[src/rtl/aqp_spi_cmd_master_if.sv]
// aqp_spi_cmd_master_if
// Bundles the command-side handshake and the SPI pins of aqp_spi_cmd_master.
//   master modport : the SPI master itself (takes the command, drives the bus)
//   slave modport  : whoever issues commands and plays the SPI slave
// Signals:
//   start            one-cycle request, sampled only when the master is idle
//   cmd[7:0]         command byte
//   len[3:0]         payload byte count (values above 8 act as 8)
//   payload[63:0]    payload, byte k in [8k+7:8k], sent k-th
//   busy / done      message in flight / one-cycle completion pulse
//   rx_data[63:0]    bytes returned on MISO during the payload phase
//   spi_ssel_n, spi_sclk, spi_mosi, spi_miso   SPI mode-0 pins
`timescale 1ns/1ps
interface aqp_spi_cmd_master_if;
  logic        start;
  logic [7:0]  cmd;
  logic [3:0]  len;
  logic [63:0] payload;
  logic        busy;
  logic        done;
  logic [63:0] rx_data;
  logic        spi_ssel_n;
  logic        spi_sclk;
  logic        spi_mosi;
  logic        spi_miso;

  modport master (
    input  start, cmd, len, payload, spi_miso,
    output busy, done, rx_data, spi_ssel_n, spi_sclk, spi_mosi
  );

  modport slave (
    output start, cmd, len, payload, spi_miso,
    input  busy, done, rx_data, spi_ssel_n, spi_sclk, spi_mosi
  );
endinterface

[src/rtl/aqp_spi_cmd_master.sv]
// aqp_spi_cmd_master
// SPI mode-0 master that frames one command message: chip select low,
// command byte, 0..8 payload bytes (MSB first), chip select high.
// Optionally captures the bytes returned on MISO during the payload phase.
// Parameters:
//   CLKDIV   SPI half-period in clk_i cycles (2..255)
// Ports:
//   clk_i    system clock, rising edge
//   rst_i    asynchronous active-high reset
//   bus_io   aqp_spi_cmd_master_if.master (command handshake + SPI pins)
// Build option:
//   AQP_SPI_READBACK_EN  when defined, MISO capture and rx_data are built;
//                        otherwise rx_data is tied to zero and MISO ignored.
//
// state   | meaning
// --------+---------------------------------------------------------
// IDLE    | waiting for start, chip select high
// SETUP   | chip select low, MOSI = cmd[7], one half-period
// BIT_LO  | SCLK low, MOSI carries the current bit
// BIT_HI  | SCLK high, MISO sampled on the last cycle
// TAIL    | SCLK low after the final bit, chip select still low
// GAP     | chip select high before returning to IDLE, done at the end
`timescale 1ns/1ps
module aqp_spi_cmd_master #(
  parameter int CLKDIV = 4
) (
  input  logic                  clk_i,
  input  logic                  rst_i,
  aqp_spi_cmd_master_if.master  bus_io
);

  typedef enum logic [2:0] {
    S_IDLE, S_SETUP, S_BIT_LO, S_BIT_HI, S_TAIL, S_GAP
  } state_t;

  localparam logic [7:0] DIV_LOAD = 8'(CLKDIV - 1);

  state_t      state_q, state_d;
  logic [7:0]  div_q, div_d;
  logic [2:0]  bit_q, bit_d;
  logic [3:0]  byte_q, byte_d;
  logic [3:0]  nbytes_q, nbytes_d;
  logic [71:0] tx_q, tx_d;
  logic        div_tc;
  logic        done;
  logic        capture;
  logic [3:0]  len_clamped;
  logic [7:0]  cur_byte;

  assign div_tc      = (div_q == 8'd0);
  assign len_clamped = (bus_io.len > 4'd8) ? 4'd8 : bus_io.len;
  assign cur_byte    = tx_q[7:0];

  always_ff @(posedge clk_i or posedge rst_i) begin
    if (rst_i) begin
      state_q  <= S_IDLE;
      div_q    <= '0;
      bit_q    <= '0;
      byte_q   <= '0;
      nbytes_q <= '0;
      tx_q     <= '0;
    end else begin
      state_q  <= state_d;
      div_q    <= div_d;
      bit_q    <= bit_d;
      byte_q   <= byte_d;
      nbytes_q <= nbytes_d;
      tx_q     <= tx_d;
    end
  end

  always_comb begin
    state_d  = state_q;
    div_d    = div_tc ? DIV_LOAD : div_q - 8'd1;
    bit_d    = bit_q;
    byte_d   = byte_q;
    nbytes_d = nbytes_q;
    tx_d     = tx_q;
    done     = 1'b0;
    capture  = 1'b0;
    unique case (state_q)
      S_IDLE: begin
        div_d = DIV_LOAD;
        if (bus_io.start) begin
          state_d  = S_SETUP;
          tx_d     = {bus_io.payload, bus_io.cmd};
          bit_d    = 3'd7;
          byte_d   = 4'd0;
          nbytes_d = len_clamped + 4'd1;
        end
      end
      S_SETUP:  if (div_tc) state_d = S_BIT_LO;
      S_BIT_LO: if (div_tc) state_d = S_BIT_HI;
      S_BIT_HI: begin
        if (div_tc) begin
          capture = 1'b1;
          state_d = S_BIT_LO;
          if (bit_q == 3'd0) begin
            bit_d = 3'd7;
            if (byte_q + 4'd1 == nbytes_q) begin
              state_d = S_TAIL;
            end else begin
              byte_d = byte_q + 4'd1;
              tx_d   = {8'h00, tx_q[71:8]};
            end
          end else begin
            bit_d = bit_q - 3'd1;
          end
        end
      end
      S_TAIL: begin
        if (div_tc) begin
          state_d = S_GAP;
          // GAP spans two divider periods (bit counter reused as the
          // period count) so done lands at t + CLKDIV*(16N+4).
          bit_d   = 3'd1;
        end
      end
      S_GAP: begin
        if (div_tc) begin
          if (bit_q == 3'd0) begin
            state_d = S_IDLE;
            done    = 1'b1;
          end else begin
            bit_d = bit_q - 3'd1;
          end
        end
      end
      default: state_d = S_IDLE;
    endcase
  end

  assign bus_io.done       = done;
  assign bus_io.busy       = (state_q != S_IDLE) && !done;
  assign bus_io.spi_sclk   = (state_q == S_BIT_HI);
  assign bus_io.spi_ssel_n = !((state_q == S_SETUP) || (state_q == S_BIT_LO) ||
                               (state_q == S_BIT_HI) || (state_q == S_TAIL));
  // bit_q only moves at the end of BIT_HI, so MOSI changes with SCLK low.
  assign bus_io.spi_mosi   = ((state_q == S_SETUP) || (state_q == S_BIT_LO) ||
                              (state_q == S_BIT_HI)) ? cur_byte[bit_q] : 1'b0;

`ifdef AQP_SPI_READBACK_EN
  logic [7:0]  rx_sh_q, rx_sh_d;
  logic [63:0] rx_q, rx_d;

  always_ff @(posedge clk_i or posedge rst_i) begin
    if (rst_i) begin
      rx_sh_q <= '0;
      rx_q    <= '0;
    end else begin
      rx_sh_q <= rx_sh_d;
      rx_q    <= rx_d;
    end
  end

  always_comb begin
    rx_sh_d = rx_sh_q;
    rx_d    = rx_q;
    if ((state_q == S_IDLE) && bus_io.start) begin
      for (int k = 0; k < 8; k++) begin
        if (4'(k) < len_clamped) rx_d[8*k +: 8] = 8'h00;
      end
    end
    if (capture) begin
      rx_sh_d = {rx_sh_q[6:0], bus_io.spi_miso};
      // Byte 0 of the frame is the command; its returned byte is dropped.
      if (bit_q == 3'd0) begin
        for (int k = 0; k < 8; k++) begin
          if (byte_q == 4'(k + 1)) rx_d[8*k +: 8] = {rx_sh_q[6:0], bus_io.spi_miso};
        end
      end
    end
  end

  assign bus_io.rx_data = rx_q;
`else
  logic unused_readback;
  assign unused_readback = ^{bus_io.spi_miso, capture};
  assign bus_io.rx_data  = 64'h0;
`endif

endmodule

[src/flat_wrapper.sv]
// flat-port wrapper written by rule: the top's interface ports become plain ports
module aqp_spi_cmd_master_flat 
#(
  parameter int CLKDIV = 4
)
  (clk_i, rst_i, bus_io_start, bus_io_cmd, bus_io_len, bus_io_payload, bus_io_spi_miso, bus_io_busy, bus_io_done, bus_io_rx_data, bus_io_spi_ssel_n, bus_io_spi_sclk, bus_io_spi_mosi);
  aqp_spi_cmd_master_if bus_io_i ();
  input  logic clk_i;
  input  logic rst_i;
  input wire logic [$bits(bus_io_i.start)-1:0] bus_io_start;
  input wire logic [$bits(bus_io_i.cmd)-1:0] bus_io_cmd;
  input wire logic [$bits(bus_io_i.len)-1:0] bus_io_len;
  input wire logic [$bits(bus_io_i.payload)-1:0] bus_io_payload;
  input wire logic [$bits(bus_io_i.spi_miso)-1:0] bus_io_spi_miso;
  output wire logic [$bits(bus_io_i.busy)-1:0] bus_io_busy;
  output wire logic [$bits(bus_io_i.done)-1:0] bus_io_done;
  output wire logic [$bits(bus_io_i.rx_data)-1:0] bus_io_rx_data;
  output wire logic [$bits(bus_io_i.spi_ssel_n)-1:0] bus_io_spi_ssel_n;
  output wire logic [$bits(bus_io_i.spi_sclk)-1:0] bus_io_spi_sclk;
  output wire logic [$bits(bus_io_i.spi_mosi)-1:0] bus_io_spi_mosi;
  assign bus_io_i.start = bus_io_start;
  assign bus_io_i.cmd = bus_io_cmd;
  assign bus_io_i.len = bus_io_len;
  assign bus_io_i.payload = bus_io_payload;
  assign bus_io_i.spi_miso = bus_io_spi_miso;
  assign bus_io_busy = bus_io_i.busy;
  assign bus_io_done = bus_io_i.done;
  assign bus_io_rx_data = bus_io_i.rx_data;
  assign bus_io_spi_ssel_n = bus_io_i.spi_ssel_n;
  assign bus_io_spi_sclk = bus_io_i.spi_sclk;
  assign bus_io_spi_mosi = bus_io_i.spi_mosi;
  aqp_spi_cmd_master #(.CLKDIV(CLKDIV)) u_core (.clk_i(clk_i), .rst_i(rst_i), .bus_io(bus_io_i));
endmodule
[config.mk]
export PLATFORM = asap7
export DESIGN_NAME = aqp_spi_cmd_master_flat
export DESIGN_NICKNAME = d
export VERILOG_FILES = /design/src/rtl/aqp_spi_cmd_master_if.sv /design/src/rtl/aqp_spi_cmd_master.sv /design/src/flat_wrapper.sv
export SDC_FILE = /design/constraint.sdc
export NUM_CORES = 1
export LEC_CHECK = 0
export BUFFER_PORTS_ARGS = -buffer_cell BUFx2_ASAP7_75t_R
export CAP_MARGIN = 0
export CORE_UTILIZATION = 30
export CORNER = WC
export DETAILED_ROUTE_END_ITERATION = 16
export PLACE_DENSITY = 0.62
export REMOVE_ABC_BUFFERS = 1
export SLEW_MARGIN = 20
export SYNTH_ARGS = -nofsm -noshare
export SYNTH_HDL_FRONTEND = slang
export SYNTH_SLANG_ARGS = --single-unit
export TNS_END_PERCENT = 50
[constraint.sdc]
# times in ps, capacitances in fF
create_clock -name clk_i -period 470 [get_ports clk_i]
set_clock_uncertainty 5 [all_clocks]
set_input_delay 23.5 -clock clk_i [delete_from_list [all_inputs] [get_ports clk_i]]
set_output_delay 23.5 -clock clk_i [all_outputs]
set_load 2 [all_outputs]
## Word-level counts from Yosys, hierarchy flattened

Index checks and enable logic that the tools add are counted.

- Output and inout port bits: 69
- Input bits: 80
- Logic and storage cells: 80
- Register bits: 94

- Eq/ne operators: 16
- Multiplexer cells: 36
- Reductions and logical operators: 16
- Add/subtract/negate cells: 4
- $lt $le $gt $ge: 2

Operator list:

| operator | number |
|---|---|
| $mux W72 | 4 |
| $pmux W72 S2 | 1 |
| $mux W3 | 15 |
| $mux W4 | 5 |
| $pmux W3 S6 | 1 |
| $mux W8 | 2 |
| $ne A2 B1 Y1 const B | 7 |
| $pmux W3 S4 | 1 |
| $add A4 B1 Y4 const B | 2 |
| $logic_not A8 Y1 | 1 |
| $pmux W4 S2 | 1 |
| $sub A8 B1 Y8 const B | 1 |
| $reduce_and A7 Y1 | 1 |
| $eq A3 B2 Y1 const B | 2 |
| $eq A3 B3 Y1 const B | 2 |
| $logic_not A3 Y1 | 2 |
| $ne A2 B2 Y1 const B | 3 |
| $reduce_and A6 Y1 | 1 |
| $mux W1 | 5 |
| $reduce_and A5 Y1 | 1 |
| $eq A4 B4 Y1 | 1 |
| $gt A4 B4 Y1 const B | 1 |
| $lt A3 B4 Y1 const B | 1 |
| $reduce_bool A4 Y1 | 1 |
| 9 further kinds | 12 |

## Longest topological paths before layout

Gate-level depths: netlist of run 1.

- Word-level depth: 6
- Mapped depth: 10
- Gate-level depth less buffers: 6

## Worst setup path after synthesis of run 1

Ideal clock, no wire load.

- Kind: reg2reg
- From: reg u_core.div_q[0]
- To: reg u_core.byte_q[2]
- Clock period less this slack: 469.8 ps
- Setup slack: 0.2 ps
- Buffers on the path: 1
- Arrival: 425.5 ps
- Stages on the path, launching flop included: 8
- Required time: 425.7 ps
- Library setup time: 39.3 ps
- Path through: DFFASRHQNx1 AND4x1 AND3x1 OA221x2 OAI21x1 BUFx3 OR4x1 OAI21x1

- Cells in the longest elaborated chain, start to end: 3

RTL lines:

| item | RTL line | text |
|---|---|---|
| start: declaration | aqp_spi_cmd_master.sv:39 | `logic [7:0] div_q, div_d;` |
| start signal: assignment | aqp_spi_cmd_master.sv:64 | `div_q <= div_d;` |
| $logic_not A8 Y1 | aqp_spi_cmd_master.sv:50 | `assign div_tc = (div_q == 8'd0);` |
| $ne A2 B1 Y1 (no line) | - |  |
| $reduce_and A5 Y1 (no line) | - |  |
| end signal: assignment | aqp_spi_cmd_master.sv:66 | `byte_q <= byte_d;` |
| end: declaration | aqp_spi_cmd_master.sv:41 | `logic [3:0] byte_q, byte_d;` |

Every way passes these cells.
A chain may end at the register's enable or synchronous reset.

## Final worst setup path of run 1

- From: reg u_core.byte_q[1]
- To: reg u_core.tx_q[6]

- Cells in the longest elaborated chain, start to end: 4

RTL lines:

| item | RTL line | text |
|---|---|---|
| $add A4 B1 Y4 | aqp_spi_cmd_master.sv:100 | `if (byte_q + 4'd1 == nbytes_q) begin` |
| $eq A4 B4 Y1 | aqp_spi_cmd_master.sv:100 |  |
| $ne A2 B2 Y1 (no line) | - |  |
| $reduce_and A5 Y1 (no line) | - |  |
| end signal: assignment | aqp_spi_cmd_master.sv:68 | `tx_q <= tx_d;` |
| end: declaration | aqp_spi_cmd_master.sv:43 | `logic [71:0] tx_q, tx_d;` |

Every way passes these cells.

==> results of run 1 <==
layout make-up:
class / instances / area (sq um)
Clock buffer: 11 / 1.327
Multi-Input combinational cell: 379 / 36.74
Tap cell: 120 / 3.499
Tie cell: 158 / 6.911
Inverter: 31 / 1.414
Clock inverter: 4 / 0.3499
Fill cell: 1382 / 157.5
Timing Repair Buffer: 284 / 23.42
Sequential cell: 94 / 35.63
sequential cells by signal (all words and copies together), names as in the netlist:
register         cells
u_core.bit_q         3
u_core.nbytes_q      4
u_core.div_q         8
u_core.tx_q         72
u_core.state_q       3
u_core.byte_q        4
cells by family after synthesis:
logic type / share of synthesized area [%]
DFF: 43.46
xor gates and xnor gates: 1.956
buffers and inverters: 11.76
AOI/OAI and AO/OA: 21.96
and+or+nand+nor: 20.75
other: 0.1067
tightest hold or removal path, delay by kind of cell:
family | cells | cell delay (ps)
buffers and inverters | 4 | 139
synthesized netlist by cell type (3+ instances only):
library cell   n
AO21x1        73
NAND2x1       76
AO32x1         8
OR2x2          7
AND2x2         8
NOR2x1        62
INVx1         31
AOI21x1        6
DFFASRHQNx1   94
BUFx3          8
AND4x1         6
BUFx2         98
BUFx6f         3
OA21x2        73
XNOR2x2        7
OA211x2        5
AND3x1        14
OR3x1          8
OAI21x1        7
OR4x1          7
XOR2x2         3
routing by layer:
layer / share of wire (%) / wire [um] / GRT usage, % / up-vias
M1: - / - / - / 2493
M2: 41 / 734 / 14.71 / 3455
M3: 45 / 808 / 10.96 / 315
M4: 8.1 / 143 / 1.955 / 100
M5: 5.0 / 89 / 2.054 / 0
M6: 0 / 0 / 0 / 0
M7: 0 / 0 / 0 / -
power by group through the flow:
| stage | Combinational [uW] | Clock [uW] | Sequential, uW |
|---|---|---|---|
| finish | 619 | 108 | 379 |
| global route | 654 | 118 | 385 |
| CTS | 595 | 111 | 380 |
| detailed placement | 562 | 0 | 386 |
| global placement | 557 | 0 | 386 |
| floorplan | 452 | 0 | 392 |
final timing paths:
path                                                     start                        endpoint  slack (ps)  depth (start not counted)
min in group clk_i                          bus_io_payload[59]     u_core.tx_q[67]$_DFFE_PP0P_           3                          4
max in group asynchronous                                rst_i     u_core.tx_q[17]$_DFFE_PP0P_         284                          5
worst min-delay path                                     rst_i     u_core.tx_q[34]$_DFFE_PP0P_           2                          4
worst max register to register    u_core.byte_q[1]$_DFFE_PP0P_      u_core.tx_q[6]$_DFFE_PP0P_         -12                          7
worst max-delay path              u_core.byte_q[1]$_DFFE_PP0P_      u_core.tx_q[6]$_DFFE_PP0P_         -12                          7
worst min register to register  u_core.nbytes_q[2]$_DFFE_PP0P_  u_core.nbytes_q[2]$_DFFE_PP0P_          81                          1
timing repair:
| action | 4_1_cts | 5_1_grt |
|---|---|---|
| setup buffers | 12 | 8 |
| gates resized for setup | 24 | 22 |
| hold endpoints to repair | 129 | 28 |
| hold buffers | 103 | 28 |
| cloned | 2 | 6 |
| endpoints found under the setup margin | 50 | 80 |
| pin swaps | 5 | 14 |
through the flow:
stage | TNS, ps | util [%] | total power, uW
final | -112.8 | 40.96 | 1106
after global routing | -1062 | 40.96 | 1157
after CTS | -64.35 | 39.51 | 1086
after detailed placement | 0 | 35.27 | 947.5
after global placement | 0 | 35.27 | 943.0
after floorplan | -98226 | - | 843.6
==> results.json, run 1 <==
{
  "crit_path_cell_trace": "OR3x1 > XNOR2x2 > OR2x2 > OAI21x1 > BUFx6f > BUFx3 > OA21x2",
  "max_cap_violations": 0,
  "hold_ws_ps": 1.805,
  "maxSlewViolCount": 0,
  "yosysWarnings": 1,
  "clk_latency_ps": 97,
  "max_freq_ghz": 2.073,
  "antenna_cells": 0,
  "stdcell_area_sq_um": 109.3,
  "rsz0062_at_grt": "true",
  "crit_path_end_kind": "flop",
  "cpMaxStageDelayCell": "DFFASRHQNx1",
  "final-hold-violation-count": 0,
  "drt-initial-drc-count": 165,
  "setup_viol_count_final": 40,
  "critPathBufInv": 2,
  "post-dp-hpwl_um": 1168,
  "start_kind": "flop",
  "arrival_ps": 547,
  "max_stage_delay_ps": 121,
  "placed_cells": 907,
  "path_clk_slew_ps": 44,
  "postRouteAntennaNets": 0,
  "pwr-share-comb_pct": 56.0,
  "outcome": "complete, but fails checks",
  "vias": 6363,
  "portBuffers": 83,
  "area_growth_pct": 33.31,
  "grtUsageTotal_pct": 6.005,
  "swShare_pct": 36.58,
  "ys_seq_elements": 94,
  "worstMarginPinSlew_ps": 228.6,
  "clkPwrFrac_pct": 9.8,
  "drc": 0,
  "ios": 149,
  "required_ps": 534,
  "setup_slack_ps": -12.48,
  "place_area_sq_um": 94.10,
  "seqPwrFrac_pct": 34.2,
  "intPower_uw": 700.2,
  "initial_core_util_pct": 30.73,
  "place.gp.congestion": 0.5126,
  "die_w_um": 18.53,
  "fin_cells": 1081,
  "yosys-top-cells-area": "DFFASRHQNx1 (43%), OA21x2 (9.1%), BUFx2 (8.7%)",
  "yosysSeqAreaShare_pct": 43.46,
  "cellPowerDensity_nw_per_um2": 10120,
  "grt-ovfl-total": 0,
  "route.detailed.wl_per_inst_um": 1.643,
  "cp_max_fo": 7,
  "violations": "negative setup slack",
  "layout_commonest_cell": "BUFx2",
  "leakage_uw": 1.099,
  "cts_root_buffer": "BUFx4",
  "htree_levels": 3,
  "die-area_sq_um": 343.4,
  "cts.sinks": 94,
  "grt_pass1_wl_um": 2722,
  "cts_buffers": 9,
  "yosysUniqueCellTypes": 31,
  "viasPerCell": 5.886,
  "cts.path.max_buffers": 2,
  "postSynthCellCount": 615,
  "final_cell_mix": "BUFx2 (243), DFFASRHQNx1 (94), TIEHIx1 (94), NAND2x1 (75)",
  "layout.nets": 1037,
  "period_share_pct": 102.7,
  "pre_cts_ws_ps": 0.7275,
  "drive_gt1_share_pct": 42.66,
  "vdd_drop_max_uv": 4050,
  "min_path_type": "in -> async",
  "rows": 60,
  "path_class": "reg -> reg",
  "fin_crit_ps": 482.5,
  "switching_power_uw": 404.5,
  "grt_pass1_vias": 5821,
  "first_pass_iters": 4,
  "netlist_area_sq_um": 81.98,
  "core_sq_um": 266.8,
  "relSlewSlack_pct": 28.57,
  "yosysTopAreaCell": "DFFASRHQNx1",
  "grt_max_degree": 56,
  "yosysTopAreaCellShare_pct": 43.46,
  "async_flop_share_pct": 100.0,
  "cts_tree": "done",
  "synth_ff_type": "DFFASRHQNx1",
  "cp_top_family": "flip-flops",
  "die_y_um": 18.53,
  "drt_wl_total_um": 1776,
  "syn_area_per_cell_sq_um": 0.1333
}
(Power assumes the default switching activity.)
==> run 2, diff against run 1 <==
--- a/config.mk
+++ b/config.mk
@@ -7,10 +7,12 @@
 export LEC_CHECK = 0
 export BUFFER_PORTS_ARGS = -buffer_cell BUFx2_ASAP7_75t_R
 export CAP_MARGIN = 0
+export CELL_PAD_IN_SITES_DETAIL_PLACEMENT = 1
+export CELL_PAD_IN_SITES_GLOBAL_PLACEMENT = 1
 export CORE_UTILIZATION = 30
 export CORNER = WC
 export DETAILED_ROUTE_END_ITERATION = 16
-export PLACE_DENSITY = 0.62
+export PLACE_DENSITY = 0.73
 export REMOVE_ABC_BUFFERS = 1
 export SLEW_MARGIN = 20
 export SYNTH_ARGS = -nofsm -noshare
==> run 2 against run 1 <==
Effect of this change:
- the flow still finishes with violations (negative setup slack)
- critical path type unchanged
- global-route usage up 0.24 points
- sequential power about the same
- hold slack improved by 3.1 ps
- worst setup slack worse by 12 ps
- non-clock buffer count is the same
==> results.json, run 2 (synthesis results as in run 1) <==
{
  "m2_usage_pct": 14.30,
  "cts_buffers": 9,
  "switching_power_uw": 402.8,
  "reg_top3": "u_core.tx_q x72, u_core.div_q x8",
  "grt_pass1_vias": 6053,
  "vdd_drop_max_uv": 4154,
  "worstMarginPinSlew_ps": 197.1,
  "grtUsageTotal_pct": 6.245,
  "reg2reg_to": "u_core.tx_q[45]$_DFFE_PP0P_",
  "cellPowerDensity_nw_per_um2": 10020,
  "cts_tree": "done",
  "grt_busiest_layer": "M2",
  "crit_path_cell_trace": "OR3x1 > XNOR2x2 > OR2x2 > OAI21x1 > BUFx6f > BUFx6f > OA21x2",
  "regMostFlops": "u_core.tx_q",
  "grt_max_degree": 52,
  "route.detailed.wl_per_inst_um": 1.717,
  "min-delay-start": "bus_io_payload[2]",
  "setup_viol_count_final": 65,
  "layout_commonest_cell": "BUFx2",
  "final_cell_mix": "BUFx2 (252), DFFASRHQNx1 (94), TIEHIx1 (94), NAND2x1 (76)",
  "fin_crit_ps": 494.2,
  "initial_core_util_pct": 30.73,
  "die_y_um": 18.53,
  "layout.nets": 1037,
  "setup_slack_ps": -24.23,
  "clkPwrFrac_pct": 9.3,
  "outcome": "complete, but fails checks",
  "swShare_pct": 36.79,
  "cp_max_fo": 13,
  "largest_reg_flops": 72,
  "rsz0062_at_grt": "true",
  "seqPwrFrac_pct": 34.7,
  "ios": 149,
  "min_to": "u_core.tx_q[10]$_DFFE_PP0P_",
  "max_stage_delay_ps": 121,
  "die_w_um": 18.53,
  "path_clk_slew_ps": 41,
  "vias": 6334,
  "portBuffers": 83,
  "crit_path_end_kind": "flop",
  "min_path_type": "in -> reg",
  "required_ps": 532,
  "die-area_sq_um": 343.4,
  "viasPerCell": 5.854,
  "period_share_pct": 105.2,
  "postRouteAntennaNets": 0,
  "pre_cts_ws_ps": -0.2172,
  "drt-initial-drc-count": 130,
  "pwr-share-comb_pct": 56.0,
  "intPower_uw": 690.9,
  "hold_ws_ps": 4.887,
  "drt_wl_total_um": 1858,
  "drc": 0,
  "grt-ovfl-total": 0,
  "maxSlewViolCount": 0,
  "core_sq_um": 266.8,
  "r2r_slack_ps": -24,
  "m4_usage_pct": 2.160,
  "fin_util_pct": 40.94,
  "fillers": 1774,
  "drive_gt1_share_pct": 42.62,
  "post-dp-hpwl_um": 1242,
  "arrival_ps": 557,
  "rows": 60,
  "clk_latency_ps": 98,
  "max_freq_ghz": 2.023,
  "place.gp.congestion": 0.5266,
  "path_class": "reg -> reg",
  "leakage_uw": 1.098,
  "relSlewSlack_pct": 38.41,
  "violations": "negative setup slack",
  "cts_root_buffer": "BUFx4",
  "htree_levels": 3,
  "max_cap_violations": 0,
  "cts.path.max_buffers": 2,
  "area_growth_pct": 33.24,
  "grt_pass1_wl_um": 2810,
  "p_total_uw": 1095,
  "crit_top_cell": "BUFx6f",
  "antenna_cells": 0,
  "cpMaxStageDelayCell": "DFFASRHQNx1",
  "final-hold-violation-count": 0,
  "first_pass_iters": 3,
  "start_kind": "flop",
  "critPathBufInv": 2,
  "use_m3_pct": 12.13,
  "rr_worst_depth": 7,
  "holdPathStages": 4,
  "reg2reg_from": "u_core.byte_q[1]$_DFFE_PP0P_",
  "cts.sinks": 94,
  "cp_top_family": "flip-flops"
}
==> run 2: changes by cell type in the layout (fill, tap and decap cells not counted), sizes merged <==
| cell | previous run | this run |
|---|---|---|
| BUF | 295 | 297 |
| INV | 35 | 34 |
==> run 2: tightest hold or removal path, delay by kind of cell <==
family	cells	cell delay (ps)
compound gates	2	64
buf+inv	2	49
==> run 2: timing repair <==
item,4_1_cts,5_1_grt
endpoints found under the hold margin,125,39
endpoints found under the setup margin,6,66
hold buffers,98,39
pin swaps,4,18
setup buffers,3,6
resized for setup,13,28
cloned,0,9
==> run 2: power groups by stage <==
| stage | Combinational [uW] | Clock [uW] | Sequential [uW] |
|---|---|---|---|
| 5_1_grt | 648 | 109 | 385 |
| 4_1_cts | 586 | 104 | 380 |
| 6_report | 613 | 102 | 380 |
| 2_1_floorplan | 452 | 0 | 392 |
| 3_5_place_dp | 565 | 0 | 386 |
| 3_3_place_gp | 560 | 0 | 384 |
==> run 2: routing by layer <==
metal  wire (um)  vias up
M1             -     2494
M2           746     3466
M3           890      275
M4           130       99
M5            91        0
M6             0        0
M7             0        -
==> run 2: worst max-delay path by stage <==
stage                                   from                     endpoint  slack [ps]  cells after the start
4_1_cts            u_core.div_q[3]$_DFF_PP0_                  bus_io_busy         -20                      7
5_1_grt         u_core.byte_q[1]$_DFFE_PP0P_  u_core.tx_q[45]$_DFFE_PP0P_         -37                      7
6_report        u_core.byte_q[1]$_DFFE_PP0P_  u_core.tx_q[45]$_DFFE_PP0P_         -24                      7
2_1_floorplan  u_core.state_q[0]$_DFFE_PP0P_   u_core.tx_q[0]$_DFFE_PP0P_       -1251                      6
3_5_place_dp    u_core.byte_q[1]$_DFFE_PP0P_  u_core.tx_q[65]$_DFFE_PP0P_        -0.2                      8
3_3_place_gp    u_core.byte_q[1]$_DFFE_PP0P_  u_core.tx_q[67]$_DFFE_PP0P_           5                      8
==> run 2: cell type report <==
class	count	area (sq um)	area share, %
clock buffer	13	1.312	1.201
sequential	94	35.63	32.62
clock inverter	3	0.2333	0.2136
tie	158	6.911	6.327
timing repair buffer	284	23.55	21.56
tap	120	3.499	3.203
inverter	31	1.414	1.295
multi-input combinational	379	36.68	33.58
==> run 2: metrics by stage <==
step	area, sq um	TNS (ps)	instances
final	109.2	-822.8	1082
after global routing	109.2	-1864	1082
after CTS	103.7	-28.46	1028
after detailed placement	94.48	-0.2172	911
after global placement	94.48	0	911
after floorplan	80.53	-98226	662
